[src/rtl/snn_pkg.sv]
// -----------------------------------------------------------------------------
// snn_pkg
// Shared types and default sizes for the SNN timestep sequencer slice.
//   seq_state_t          : sequencer FSM state encoding
//   NUM_NEURONS_DEFAULT  : default number of neurons swept/read out
//   SIM_TIME_W_DEFAULT   : default width of sim_time / timestep
// -----------------------------------------------------------------------------
package snn_pkg;

    localparam int NUM_NEURONS_DEFAULT = 16;
    localparam int SIM_TIME_W_DEFAULT  = 16;

    typedef enum logic [2:0] {
        SEQ_IDLE   = 3'd0,
        SEQ_CLEAR  = 3'd1,
        SEQ_INPUT  = 3'd2,
        SEQ_UPDATE = 3'd3,
        SEQ_OUTPUT = 3'd4
    } seq_state_t;

endpackage

[src/rtl/snn_index_counter.sv]
// -----------------------------------------------------------------------------
// snn_index_counter
// Wrapping index counter used for both the neuron index and the timestep.
//   clk         : system clock
//   rst         : synchronous active-high reset (count -> 0)
//   clr         : synchronous clear (count -> 0), wins over en
//   en          : advance the count by one this cycle
//   terminal    : last value before wrapping back to 0
//   count       : current count
//   at_terminal : count == terminal
// The terminal value is a port so the same block serves a constant bound
// (neuron index) and a run-time bound (latched sim_time - 1).
// -----------------------------------------------------------------------------
module snn_index_counter #(
    parameter int W = 4
) (
    input  logic         clk,
    input  logic         rst,
    input  logic         clr,
    input  logic         en,
    input  logic [W-1:0] terminal,
    output logic [W-1:0] count,
    output logic         at_terminal
);

    logic [W-1:0] r_count;

    assign at_terminal = (r_count == terminal);
    assign count       = r_count;

    // Count register: clear has priority, wrap to 0 when advancing at terminal.
    always_ff @(posedge clk) begin
        if (rst || clr) begin
            r_count <= {W{1'b0}};
        end else if (en) begin
            if (at_terminal) begin
                r_count <= {W{1'b0}};
            end else begin
                r_count <= r_count + W'(1);
            end
        end else begin
            r_count <= r_count;
        end
    end

endmodule

[src/rtl/snn_timestep_sequencer.sv]
// -----------------------------------------------------------------------------
// snn_timestep_sequencer
// Drives an SNN inference run: clear spike counters, then per timestep one
// input-generation pulse followed by a one-neuron-per-cycle update sweep,
// then an indexed readout of all neurons.
//   clk, rst          : clock, synchronous active-high reset
//   start, sim_time   : run request (IDLE only) and number of timesteps
//   abort             : cancel run, return to IDLE with counters zeroed
//   neuron_stall      : back-pressure during the update sweep
//   out_ready         : readout consumer ready
//   done / busy       : IDLE indication and its inverse
//   spike_cnt_clr     : one-cycle clear of output spike counters
//   input_gen_en      : one-cycle pulse at the start of each timestep
//   neuron_update_en  : update neuron_idx this cycle
//   neuron_idx        : neuron being updated or read out
//   timestep          : current timestep
//   last_timestep     : timestep == latched sim_time - 1
//   out_valid         : readout data for neuron_idx is valid
// -----------------------------------------------------------------------------
module snn_timestep_sequencer
    import snn_pkg::*;
#(
    parameter int NUM_NEURONS = NUM_NEURONS_DEFAULT,
    parameter int IDX_W       = (NUM_NEURONS > 1) ? $clog2(NUM_NEURONS) : 1,
    parameter int SIM_TIME_W  = SIM_TIME_W_DEFAULT
) (
    input  logic                  clk,
    input  logic                  rst,
    input  logic                  start,
    input  logic [SIM_TIME_W-1:0] sim_time,
    input  logic                  abort,
    input  logic                  neuron_stall,
    input  logic                  out_ready,
    output logic                  done,
    output logic                  busy,
    output logic                  spike_cnt_clr,
    output logic                  input_gen_en,
    output logic                  neuron_update_en,
    output logic [IDX_W-1:0]      neuron_idx,
    output logic [SIM_TIME_W-1:0] timestep,
    output logic                  last_timestep,
    output logic                  out_valid
);

    localparam logic [IDX_W-1:0] IDX_LAST = IDX_W'(NUM_NEURONS - 1);

    seq_state_t            r_state;
    seq_state_t            w_state_nxt;
    logic [SIM_TIME_W-1:0] r_sim_time_q;

    logic                  w_upd_fire;
    logic                  w_rd_fire;
    logic                  w_abort_run;
    logic                  w_idx_clr;
    logic                  w_idx_en;
    logic                  w_idx_term;
    logic                  w_ts_clr;
    logic                  w_ts_en;
    logic                  w_ts_term;
    logic [SIM_TIME_W-1:0] w_ts_terminal;
    logic                  w_accept;

    assign w_accept      = (r_state == SEQ_IDLE) && start && !abort;
    assign w_upd_fire    = (r_state == SEQ_UPDATE) && !neuron_stall;
    assign w_rd_fire     = (r_state == SEQ_OUTPUT) && out_ready;
    assign w_abort_run   = abort && (r_state != SEQ_IDLE);
    // With sim_time_q == 0 this wraps to all-ones; UPDATE is never entered then.
    assign w_ts_terminal = r_sim_time_q - SIM_TIME_W'(1);

    // Neuron index: cleared entering a run or on abort, advanced by updates
    // and by readout transfers; the wrap at the last neuron is the sweep end.
    assign w_idx_clr = w_abort_run || (r_state == SEQ_CLEAR);
    assign w_idx_en  = w_upd_fire || w_rd_fire;

    // Timestep: advances at the end of every sweep except the last, and is
    // returned to 0 once the final readout transfer completes.
    assign w_ts_clr = w_abort_run || (r_state == SEQ_CLEAR) || (w_rd_fire && w_idx_term);
    assign w_ts_en  = w_upd_fire && w_idx_term && !w_ts_term;

    snn_index_counter #(
        .W (IDX_W)
    ) u_idx_cnt (
        .clk         (clk),
        .rst         (rst),
        .clr         (w_idx_clr),
        .en          (w_idx_en),
        .terminal    (IDX_LAST),
        .count       (neuron_idx),
        .at_terminal (w_idx_term)
    );

    snn_index_counter #(
        .W (SIM_TIME_W)
    ) u_ts_cnt (
        .clk         (clk),
        .rst         (rst),
        .clr         (w_ts_clr),
        .en          (w_ts_en),
        .terminal    (w_ts_terminal),
        .count       (timestep),
        .at_terminal (w_ts_term)
    );

    // Next-state decode; abort out of any active state overrides everything.
    always_comb begin
        w_state_nxt = r_state;
        case (r_state)
            SEQ_IDLE: begin
                if (w_accept) begin
                    w_state_nxt = SEQ_CLEAR;
                end else begin
                    w_state_nxt = SEQ_IDLE;
                end
            end
            SEQ_CLEAR: begin
                if (r_sim_time_q == {SIM_TIME_W{1'b0}}) begin
                    w_state_nxt = SEQ_OUTPUT;
                end else begin
                    w_state_nxt = SEQ_INPUT;
                end
            end
            SEQ_INPUT: begin
                w_state_nxt = SEQ_UPDATE;
            end
            SEQ_UPDATE: begin
                if (w_upd_fire && w_idx_term) begin
                    if (w_ts_term) begin
                        w_state_nxt = SEQ_OUTPUT;
                    end else begin
                        w_state_nxt = SEQ_INPUT;
                    end
                end else begin
                    w_state_nxt = SEQ_UPDATE;
                end
            end
            SEQ_OUTPUT: begin
                if (w_rd_fire && w_idx_term) begin
                    w_state_nxt = SEQ_IDLE;
                end else begin
                    w_state_nxt = SEQ_OUTPUT;
                end
            end
            default: begin
                w_state_nxt = SEQ_IDLE;
            end
        endcase
        if (w_abort_run) begin
            w_state_nxt = SEQ_IDLE;
        end else begin
            w_state_nxt = w_state_nxt;
        end
    end

    // State register.
    always_ff @(posedge clk) begin
        if (rst) begin
            r_state <= SEQ_IDLE;
        end else begin
            r_state <= w_state_nxt;
        end
    end

    // Run length is captured only when a run is accepted.
    always_ff @(posedge clk) begin
        if (rst) begin
            r_sim_time_q <= {SIM_TIME_W{1'b0}};
        end else if (w_accept) begin
            r_sim_time_q <= sim_time;
        end else begin
            r_sim_time_q <= r_sim_time_q;
        end
    end

    assign done             = (r_state == SEQ_IDLE);
    assign busy             = !done;
    assign spike_cnt_clr    = (r_state == SEQ_CLEAR);
    assign input_gen_en     = (r_state == SEQ_INPUT);
    assign neuron_update_en = w_upd_fire;
    assign out_valid        = (r_state == SEQ_OUTPUT);
    assign last_timestep    = w_ts_term;

endmodule

[config.mk]
export PLATFORM = asap7
export DESIGN_NAME = snn_timestep_sequencer
export DESIGN_NICKNAME = d
export VERILOG_FILES = /design/src/rtl/snn_pkg.sv /design/src/rtl/snn_index_counter.sv /design/src/rtl/snn_timestep_sequencer.sv
export SDC_FILE = /design/constraint.sdc
export NUM_CORES = 1
export LEC_CHECK = 0
export ABC_CLOCK_PERIOD_IN_PS = 490
export BUFFER_PORTS_ARGS = -buffer_cell BUFx4_ASAP7_75t_R
export CAP_MARGIN = 10
export CORE_UTILIZATION = 61
export CORNER = BC
export CTS_CLUSTER_SIZE = 40
export DETAILED_ROUTE_END_ITERATION = 16
export GPL_ROUTABILITY_DRIVEN = 0
export PLACE_DENSITY_LB_ADDON = 0.1
export SLEW_MARGIN = 20
export SYNTH_ARGS = -nofsm -noshare
export SYNTH_HDL_FRONTEND = slang
export SYNTH_SLANG_ARGS = --single-unit
[constraint.sdc]
# times in ps, capacitances in fF
create_clock -name clk -period 490 [get_ports clk]
set_input_delay 49 -clock clk [delete_from_list [all_inputs] [get_ports clk]]
set_output_delay 49 -clock clk [all_outputs]
set_load 5 [all_outputs]
Word-level counts from Yosys, hierarchy flattened:

Index checks and enable logic that the tools add are counted.

* register bits after elaboration: 39
* input bits: 22
* word-level logic and storage cells: 42

* add/subtract/negate cells: 3
* equality and inequality tests: 6
* muxes and demuxes: 8
* reductions and logical operators: 21

Operators by type and width (number)
* $add A16 B1 Y16 const B: 1
* $eq A16 B16 Y1: 1
* $logic_not A16 Y1: 1
* $mux W16: 1
* $sub A16 B1 Y16 const B: 1
* $pmux W3 S5: 1
* $mux W3: 4
* $logic_and A1 B1 Y1: 8
* $eq A3 B2 Y1 const B: 2
* $logic_or A1 B1 Y1: 5
* $add A4 B1 Y4 const B: 1
* $eq A4 B4 Y1 const B: 1
* $logic_not A1 Y1: 4
* $mux W4: 1
* $eq A3 B1 Y1 const B: 1
* $eq A3 B3 Y1 const B: 1
* $logic_not A3 Y1: 1
* $reduce_bool A3 Y1: 1
* $reduce_or A2 Y1: 1
* $mux W1: 1

Logic depth before layout (Yosys ltp):

Gate-level depths: netlist of the first run.

* word-level depth: 5
* depth in mapped cells: 11
* gate-level depth less buffers: 9

Modules after synthesis:

Synthesis of the first run repeated with hierarchy kept, for this count alone.

* cells, all modules: 285
* area total of the unflattened synthesis: 37.558 um^2

By module, submodules not included
* snn_timestep_sequencer: instances 1, cells an instance 126, area an instance 17.409 um^2, sequential area each 5.540 um^2
* snn_index_counter (u_ts_cnt): instances 1, cells an instance 125, area an instance 15.936 um^2, sequential area each 4.666 um^2
* snn_index_counter (u_idx_cnt): instances 1, cells an instance 34, area an instance 4.214 um^2, sequential area each 1.166 um^2

Least setup slack after synthesis of the first run:

Ideal clock, no wire load.

* path type: register to output
* start: register r_sim_time_q[2]
* end: output port last_timestep
* data arrival time: 230.6 ps
* setup slack: 210.4 ps
* stages on the path, launching flop included: 9
* path buffers: 1
* cell sequence: DFFHQNx1 > AND5x2 > AND4x2 > XNOR2x1 > OR4x1 > OR2x2 > OR4x1 > BUFx6f > INVx3

* cells in the longest elaborated chain, start to end: 2

RTL lines
* start: declaration: RTL line snn_timestep_sequencer.sv:49 `logic [SIM_TIME_W-1:0] r_sim_time_q;`
* start signal: assignment: RTL line snn_timestep_sequencer.sv:166 `r_sim_time_q <= {SIM_TIME_W{1'b0}};`
* start signal: assignment: RTL line snn_timestep_sequencer.sv:168 `r_sim_time_q <= sim_time;`
* start signal: assignment: RTL line snn_timestep_sequencer.sv:170 `r_sim_time_q <= r_sim_time_q;`
* $sub A16 B1 Y16: RTL line snn_timestep_sequencer.sv:68 `assign w_ts_terminal = r_sim_time_q - SIM_TIME_W'(1);`
* $eq A16 B16 Y1: RTL line snn_index_counter.sv:28 `assign at_terminal = (r_count == terminal);`
* end: declaration: RTL line snn_timestep_sequencer.sv:41 `output logic last_timestep,`

No other way between the ends.

Worst setup path in the final report of the first run:

* start: register r_sim_time_q[1]
* end: output port last_timestep

Same word-level chain as after synthesis.

==> run_results.csv, run 1 <==
group,metric,value,unit
outcome,status,"finished, final reports clean",
setup_path,cp_num_buf_inv,3,
clocking,ctsHoldBuffers,0,
global_routing,grt_pass1_vias,2496,
setup_path,path_depth,9,
global_routing,grt_pass1_wl,1.11,mm
sta,relSlewSlack,46.8,%
yosys,synthesis.area,36.7,um^2
setup_path,timing.rr.end,"u_ts_cnt.count[14]",
detailed_routing,drt_iter0_drc,41,
detailed_routing,via_per_inst,6.76,
power_and_ir_drop,comb_power_share,32.2,%
sta,worstMarginPinSlew,170,ps
floorplan,io_pins,49,
yosys,synth_flop_cell,"DFFHQNx1",
detailed_routing,ant_nets,0,
global_routing,grt.busiest_layer,"M2",
sta,min_period,380,ps
setup_path,regToRegSetupSlack,183,ps
setup_path,max_stage_delay,60,ps
setup_path,crit_required,441,ps
global_routing,gr-usage-m4,3.29,%
setup_path,critPathSlowestCell,"DFFHQNx1",
power_and_ir_drop,netSwitchingFraction,31.4,%
yosys,syn_area_per_cell,0.126,um^2
hold_path,hp-start,"sim_time[9]",
hold_path,hold_path_end,"r_sim_time_q[9]",
clocking,htreeDepth,2,
hold_path,min_path_cells,2,
floorplan,dieArea,95.1,um^2
detailed_routing,wirelength,666,um
global_routing,grt_max_degree,31,
floorplan,core_area,58.4,um^2
yosys,syn-num-nets,314,
clocking,postCtsSetupBuffers,0,
clocking,clock_path_buffers,2,
global_routing,overflow,0,
yosys,yosysWarnings,1,
sta,fin_crit_sh,77.6,%
place,hpwl,525,um
sta,timing.setup.tns,0,ps
setup_path,path_cells,"AND5x2, AND4x2, XNOR2x1, OR4x1, OR2x2, OR4x1, BUFx3, INVx3, BUFx4",
setup_path,crit_fanout,25,
floorplan,initial_core_util,62.8,%
job,cap_violations,0,
setup_path,crit_path_frequent_cell,"OR4x1",
clocking,cts_resized,0,
sta,rsz0062_at_grt,"no",
global_routing,use_m2,18.4,%
global_routing,use_m3,17.9,%
power_and_ir_drop,p_int,0.206,mW
clocking,cts_tree,"built",
setup_path,critPathLaunch,"r_sim_time_q[1]",
setup_path,start_kind,"flip-flop",
power_and_ir_drop,ir_worst_vdd,1540,uV
yosys,async_reset_ff_share,0,%
floorplan,die_y,9.75,um
detailed_routing,drc,0,
setup_path,rr_worst_depth,10,
sta,setup_viol_count_final,0,
final_layout,diodes,0,
detailed_routing,wl_per_cell,1.71,um
sta,fin_skew,3.79,ps
detailed_routing,num_vias,2637,
final_layout,area_growth,15.3,%
final_layout,layout-drive-gt1-share,39.8,%
yosys,syn_inst,292,
floorplan,std_cell_rows,28,
yosys,ys_seq_elements,39,
power_and_ir_drop,fin_total_pwr,0.301,mW
clocking,cts_root_buf,"BUFx2",
place,dpl_worst_slack,158,ps
global_routing,grt_use_total,8.74,%
clocking,cts.clk_slew.worst_paths,26,ps
hold_path,hold_path_class,"in -> reg",
clocking,clkSinkCount,39,
final_layout,utilization,72.5,%
sta,setup_ws,110,ps
clocking,clk_latency,40,ps
final_layout,nNetsFinal,355,
power_and_ir_drop,p_leak,29.0,nW
setup_path,critical_path_class,"reg -> out",
floorplan,die_w,9.75,um
power_and_ir_drop,power.net_switching,0.0943,mW
sta,fmax,2630,MHz
setup_path,endpoint_kind,"primary output",
setup_path,worstPathArrival,331,ps
sta,hold_viol,0,
power_and_ir_drop,p_seq_share,45.7,%
sta,whs,32.8,ps
power_and_ir_drop,p_clk_share,22.1,%
yosys,synth.yosys.seq_area_share,31.0,%
sta,maxSlewViolCount,0,
clocking,numCtsBuffers,5,
setup_path,rr_startpoint,"r_sim_time_q[1]",
place,port_buffers,48,
detailed_routing,drt_first_pass_iters,3,
power_and_ir_drop,p_per_area,7110,nW/um^2
setup_path,path_delay_family,"simple AND/OR/NAND/NOR gates",
yosys,ys_types,36,
[sequential cells by signal, indices dropped and copies added, names as in the netlist]
register / count
u_idx_cnt.count: 4
r_sim_time_q: 16
u_ts_cnt.count: 16
r_state: 3
[through the flow]
stage	instances	cell area (um^2)
finish	390	42.3
global route	390	42.3
CTS	390	42.3
floorplan	292	36.7
detailed placement	382	41.6
global placement	382	41.6
[cells by family after synthesis]
family	share of synthesized area [%]
AND/OR/NAND/NOR	33.6
AO/OA/AOI/OAI	16.7
buffers and inverters	9.02
flip-flops	31.0
XOR/XNOR	9.30
adder cells (fa/ha/maj)	0.358
[cell usage after synthesis, drive strengths merged, types with 8 or more instances]
library cell / count / area share (%)
XNOR2: 14 / 6.2
OR4: 8 / 2.2
INV: 37 / 4.5
OR3: 8 / 1.9
OA21: 8 / 2.2
DFFHQN: 39 / 31
AND4: 8 / 2.3
NOR2: 11 / 2.6
NAND2: 28 / 6.8
AO21: 14 / 3.3
AND3: 33 / 8.3
OA211: 21 / 6.7
BUF: 15 / 4.5
[per-layer routing]
metal  vias to the layer above  routed length (um)
M1                        1084                   -
M6                           0                   0
M2                        1387                 246
M7                           -                   0
M5                           0                  26
M3                         130                 334
M4                          36                  58
[cell usage in the layout, fill, tap and decap left out, types with 5 or more instances in the layout]
cell,count
OA211x2,21
NOR2x1,11
OR3x1,8
AND4x1,7
OR4x1,8
XNOR2x2,11
NAND2x1,27
AND3x1,23
NOR3x1,5
OA21x2,8
INVx1,36
BUFx2,6
DFFHQNx1,39
BUFx4,48
XOR2x2,7
AND2x2,5
AO21x1,14
OR2x2,7
AND3x2,10
OAI21x1,7
[power groups by stage]
stage | sequential [mW] | combinational, mW | clock [mW]
floorplan | 0.139 | 0.0856 | 0
global placement | 0.142 | 0.0956 | 0
detailed placement | 0.142 | 0.0962 | 0
CTS | 0.137 | 0.0966 | 0.0668
global route | 0.138 | 0.100 | 0.0699
finish | 0.138 | 0.0968 | 0.0664
[layout make-up]
class | instances | area [um^2]
clock buffer | 8 | 0.671
fill | 317 | 16.1
inverter | 37 | 1.65
multi-input combinational | 201 | 22.0
sequential | 39 | 11.4
tap | 56 | 1.63
timing repair buffer | 49 | 4.99
[how the worst max path moves through the flow]
| stage | to |
|---|---|
| floorplan | last_timestep |
| global placement | last_timestep |
| detailed placement | last_timestep |
| CTS | last_timestep |
| global route | last_timestep |
| finish | last_timestep |
(Power assumes the default switching activity.)
==> run 2, diff against run 1 <==
ABC_CLOCK_PERIOD_IN_PS = 380   (was 490)
CORE_UTILIZATION = 57   (was 61)
clock period = 380 ps   (was 490 ps; I/O delays follow)
==> run_results.csv, run 2 (synthesized netlist as in run 1, its figures left out) <==
group,metric,value,unit
final_layout,area_growth,15.7,%
detailed_routing,via_per_inst,6.84,
final_layout,mostFrequentLayoutCell,"BUFx4",
floorplan,initial_core_util,58.6,%
power_and_ir_drop,p_per_area,9120,nW/um^2
floorplan,dieArea,100,um^2
clocking,clk_latency,39,ps
setup_path,start_kind,"flip-flop",
sta,fin_crit_sh,88.8,%
clocking,clkSinkCount,39,
final_layout,seq_area,11.4,um^2
detailed_routing,wl_per_cell,1.72,um
final_layout,layout-drive-gt1-share,40.0,%
setup_path,path_cells,"AND5x2, AND4x2, XNOR2x1, OR4x1, OR2x2, OR4x1, INVx3, BUFx4",
place,port_buffers,48,
final_layout,multi_input_area,22.0,um^2
setup_path,crit_path_frequent_cell,"OR4x1",
hold_path,hold_path_class,"in -> reg",
sta,fin_skew,3.53,ps
sta,min_period,338,ps
floorplan,core_area,62.6,um^2
detailed_routing,drt_iter0_drc,40,
global_routing,grt_pass1_wl,1.10,mm
clocking,cts_root_buf,"BUFx2",
setup_path,critical_path_class,"reg -> out",
job,cap_violations,0,
setup_path,crit_required,342,ps
hold_path,hp-start,"sim_time[2]",
sta,relSlewSlack,58.8,%
setup_path,endpoint_kind,"primary output",
floorplan,std_cell_rows,29,
clocking,cts_tree,"built",
power_and_ir_drop,ir_worst_vdd,2230,uV
setup_path,worstPathArrival,300,ps
setup_path,max_stage_delay,59,ps
final_layout,utilization,67.8,%
sta,rsz0062_at_grt,"no",
clocking,ctsHoldBuffers,0,
detailed_routing,ant_nets,0,
place,hpwl,535,um
sta,whs,21.8,ps
final_layout,nFillCells,352,
detailed_routing,drt_first_pass_iters,4,
global_routing,grt_max_degree,25,
global_routing,overflow,0,
sta,maxSlewViolCount,0,
setup_path,critPathLaunch,"r_sim_time_q[1]",
setup_path,critPathSlowestCell,"DFFHQNx1",
detailed_routing,drc,0,
power_and_ir_drop,fin_total_pwr,0.387,mW
sta,setup_viol_count_final,0,
clocking,clock_path_buffers,2,
detailed_routing,wirelength,676,um
clocking,numCtsBuffers,5,
sta,timing.setup.tns,0,ps
sta,fmax,2960,MHz
floorplan,die_w,10.0,um
clocking,postCtsSetupBuffers,0,
final_layout,layout_common_cells,"BUFx4, DFFHQNx1, INVx1",
sta,worstMarginPinSlew,132,ps
floorplan,io_pins,49,
setup_path,rr_startpoint,"r_sim_time_q[1]",
sta,hold_viol,0,
detailed_routing,num_vias,2689,
final_layout,nNetsFinal,356,
power_and_ir_drop,p_leak,29.1,nW
final_layout,diodes,0,
global_routing,grt_use_total,8.44,%
floorplan,die_y,10.0,um
global_routing,grt_pass1_vias,2535,
clocking,cts.clk_slew.worst_paths,26,ps
outcome,status,"finished, final reports clean",
setup_path,crit_fanout,9,
clocking,cts_resized,0,
clocking,htreeDepth,2,
## run 2: worst paths after layout
check,to,cells after the start,slack (ps)
worst min register to register,u_idx_cnt.count[3],2,51
worst min-delay path,r_sim_time_q[2],2,22
worst max-delay path,last_timestep,8,42
worst max register to register,u_ts_cnt.count[2],9,66
## run 2: routing by layer
metal  GRT usage, %  share of wire, %  wire length (um)
M6                0                 0                 0
M4             3.18               8.0                54
M7                0                 0                 0
M2             18.1                39               261
M3             17.0                49               331
M5             2.81               4.1                28
## run 2: critical path: cells and delay by family, from the launching register on
kind	cells	cell delay (ps)
AND/OR/NAND/NOR	5	157
flip-flops	1	59
buffers and inverters	2	33
XOR/XNOR	1	8
## run 2: where the power goes
part	total (mW)	leakage, nW	switching [mW]	internal, mW
clock	0.0850	0.435	0.0513	0.0337
sequential	0.177	6.39	0.0126	0.165
combinational	0.125	22.2	0.0571	0.0676
## run 2: final cells by class
class / count / share of cell area (%)
Timing Repair Buffer: 50 / 12.0
Inverter: 37 / 3.88
Multi-Input combinational cell: 201 / 51.8
Sequential cell: 39 / 26.8
Tap cell: 58 / 3.98
Clock buffer: 8 / 1.58
## run 2: through the flow
step	setup slack, ps	instances	instance area [um^2]
6_report	42.4	393	42.5
5_1_grt	35.3	393	42.5
4_1_cts	43.9	393	42.5
3_5_place_dp	69.4	385	41.8
3_3_place_gp	72.4	385	41.8
2_1_floorplan	102	292	36.7
==> run 3, diff against run 2 <==
REMOVE_ABC_BUFFERS = 1   (was not set)
==> run_results.csv, run 3 (synthesized netlist as in run 1, its figures left out) <==
group,metric,value,unit
clocking,ctsHoldBuffers,0,
global_routing,grt_pass1_wl,1.07,mm
sta,setup_ws,18.0,ps
detailed_routing,drt_iter0_drc,72,
sta,worstMarginPinSlew,119,ps
place,hpwl,509,um
job,cap_violations,0,
final_layout,mostFrequentLayoutCell,"BUFx4",
floorplan,io_pins,49,
floorplan,core_area,62.6,um^2
sta,rsz0062_at_grt,"no",
global_routing,use_m2,17.7,%
detailed_routing,drc,0,
setup_path,regToRegSetupSlack,66,ps
place,port_buffers,48,
setup_path,crit_required,342,ps
floorplan,initial_core_util,58.6,%
final_layout,layout-drive-gt1-share,40.0,%
place,dpl_worst_slack,63.8,ps
hold_path,hold_path_class,"in -> reg",
outcome,status,"finished, final reports clean",
final_layout,area_growth,15.7,%
sta,timing.setup.tns,0,ps
final_layout,diodes,0,
setup_path,crit_fanout,10,
clocking,clock_path_buffers,2,
global_routing,overflow,0,
floorplan,std_cell_rows,29,
final_layout,fin_cells,393,
sta,setup_viol_count_final,0,
floorplan,dieArea,100,um^2
setup_path,worstPathArrival,324,ps
detailed_routing,drt_first_pass_iters,2,
sta,fin_skew,3.72,ps
setup_path,endpoint_kind,"primary output",
detailed_routing,num_vias,2647,
sta,relSlewSlack,62.9,%
clocking,postCtsSetupBuffers,0,
place,post-place-cells,387,
detailed_routing,wirelength,647,um
global_routing,grt_pass1_vias,2529,
power_and_ir_drop,ir_worst_vdd,1910,uV
clocking,htreeDepth,2,
final_layout,layout_common_cells,"BUFx4, DFFHQNx1, INVx1",
clocking,clkSinkCount,39,
clocking,clk_latency,39,ps
setup_path,critical_path_class,"reg -> out",
global_routing,use_m3,16.6,%
power_and_ir_drop,fin_total_pwr,0.371,mW
sta,fmax,2760,MHz
sta,min_period,362,ps
clocking,cts_root_buf,"BUFx2",
floorplan,die_y,10.0,um
sta,fin_crit_sh,95.3,%
power_and_ir_drop,p_per_area,8730,nW/um^2
global_routing,grt_max_degree,20,
detailed_routing,via_per_inst,6.74,
clocking,cts.clk_slew.worst_paths,25,ps
detailed_routing,ant_nets,0,
setup_path,start_kind,"flip-flop",
global_routing,grt.busiest_layer,"M2",
clocking,cts_resized,0,
global_routing,gr-usage-m4,2.86,%
sta,maxSlewViolCount,0,
global_routing,grt_use_total,8.26,%
clocking,numCtsBuffers,5,
final_layout,nNetsFinal,358,
floorplan,die_w,10.0,um
power_and_ir_drop,p_leak,29.4,nW
detailed_routing,wl_per_cell,1.65,um
clocking,cts_tree,"built",
sta,whs,22.3,ps
sta,hold_viol,0,
[run 3: stage by stage]
step	util [%]	instance area (um^2)
2_1_floorplan	-	35.0
3_3_place_gp	67.1	42.0
3_5_place_dp	67.1	42.0
4_1_cts	67.8	42.5
5_1_grt	67.8	42.5
6_report	67.8	42.5
[run 3: path summary, 6_finish.rpt]
kind / to / depth (start not counted) / start
worst max-delay path: last_timestep / 8 / r_sim_time_q[1]
worst min-delay path: r_sim_time_q[10] / 2 / sim_time[10]
worst max register to register: u_ts_cnt.count[9] / 9 / r_sim_time_q[1]
worst min register to register: u_idx_cnt.count[3] / 2 / u_idx_cnt.count[3]
[run 3: area by class of cell]
class,count,area [um^2]
Timing Repair Buffer,52,5.31
Inverter,37,1.65
Tap cell,58,1.69
Fill cell,342,20.1
Multi-Input combinational cell,201,22.0
Sequential cell,39,11.4
Clock buffer,6,0.437
[run 3: where the power goes]
group          leakage, nW  switching, mW  internal [mW]
Clock                0.261         0.0482         0.0212
Sequential            6.39         0.0120          0.165
Combinational         22.7         0.0571         0.0674
[run 3: worst max-delay path: stages (launching register included)]
cell and delay (ps):
DFFHQNx1 59, AND5x2 43, AND4x2 31, XNOR2x1 7, OR4x1 30, OR2x2 19, OR4x1 53, INVx3 16
BUFx4 25
[run 3: metal layers]
metal  vias up  wire length, um
M4          29               56
M3         136              319
M7           -                0
M1        1087                -
M2        1395              248
M5           0               24
M6           0                0
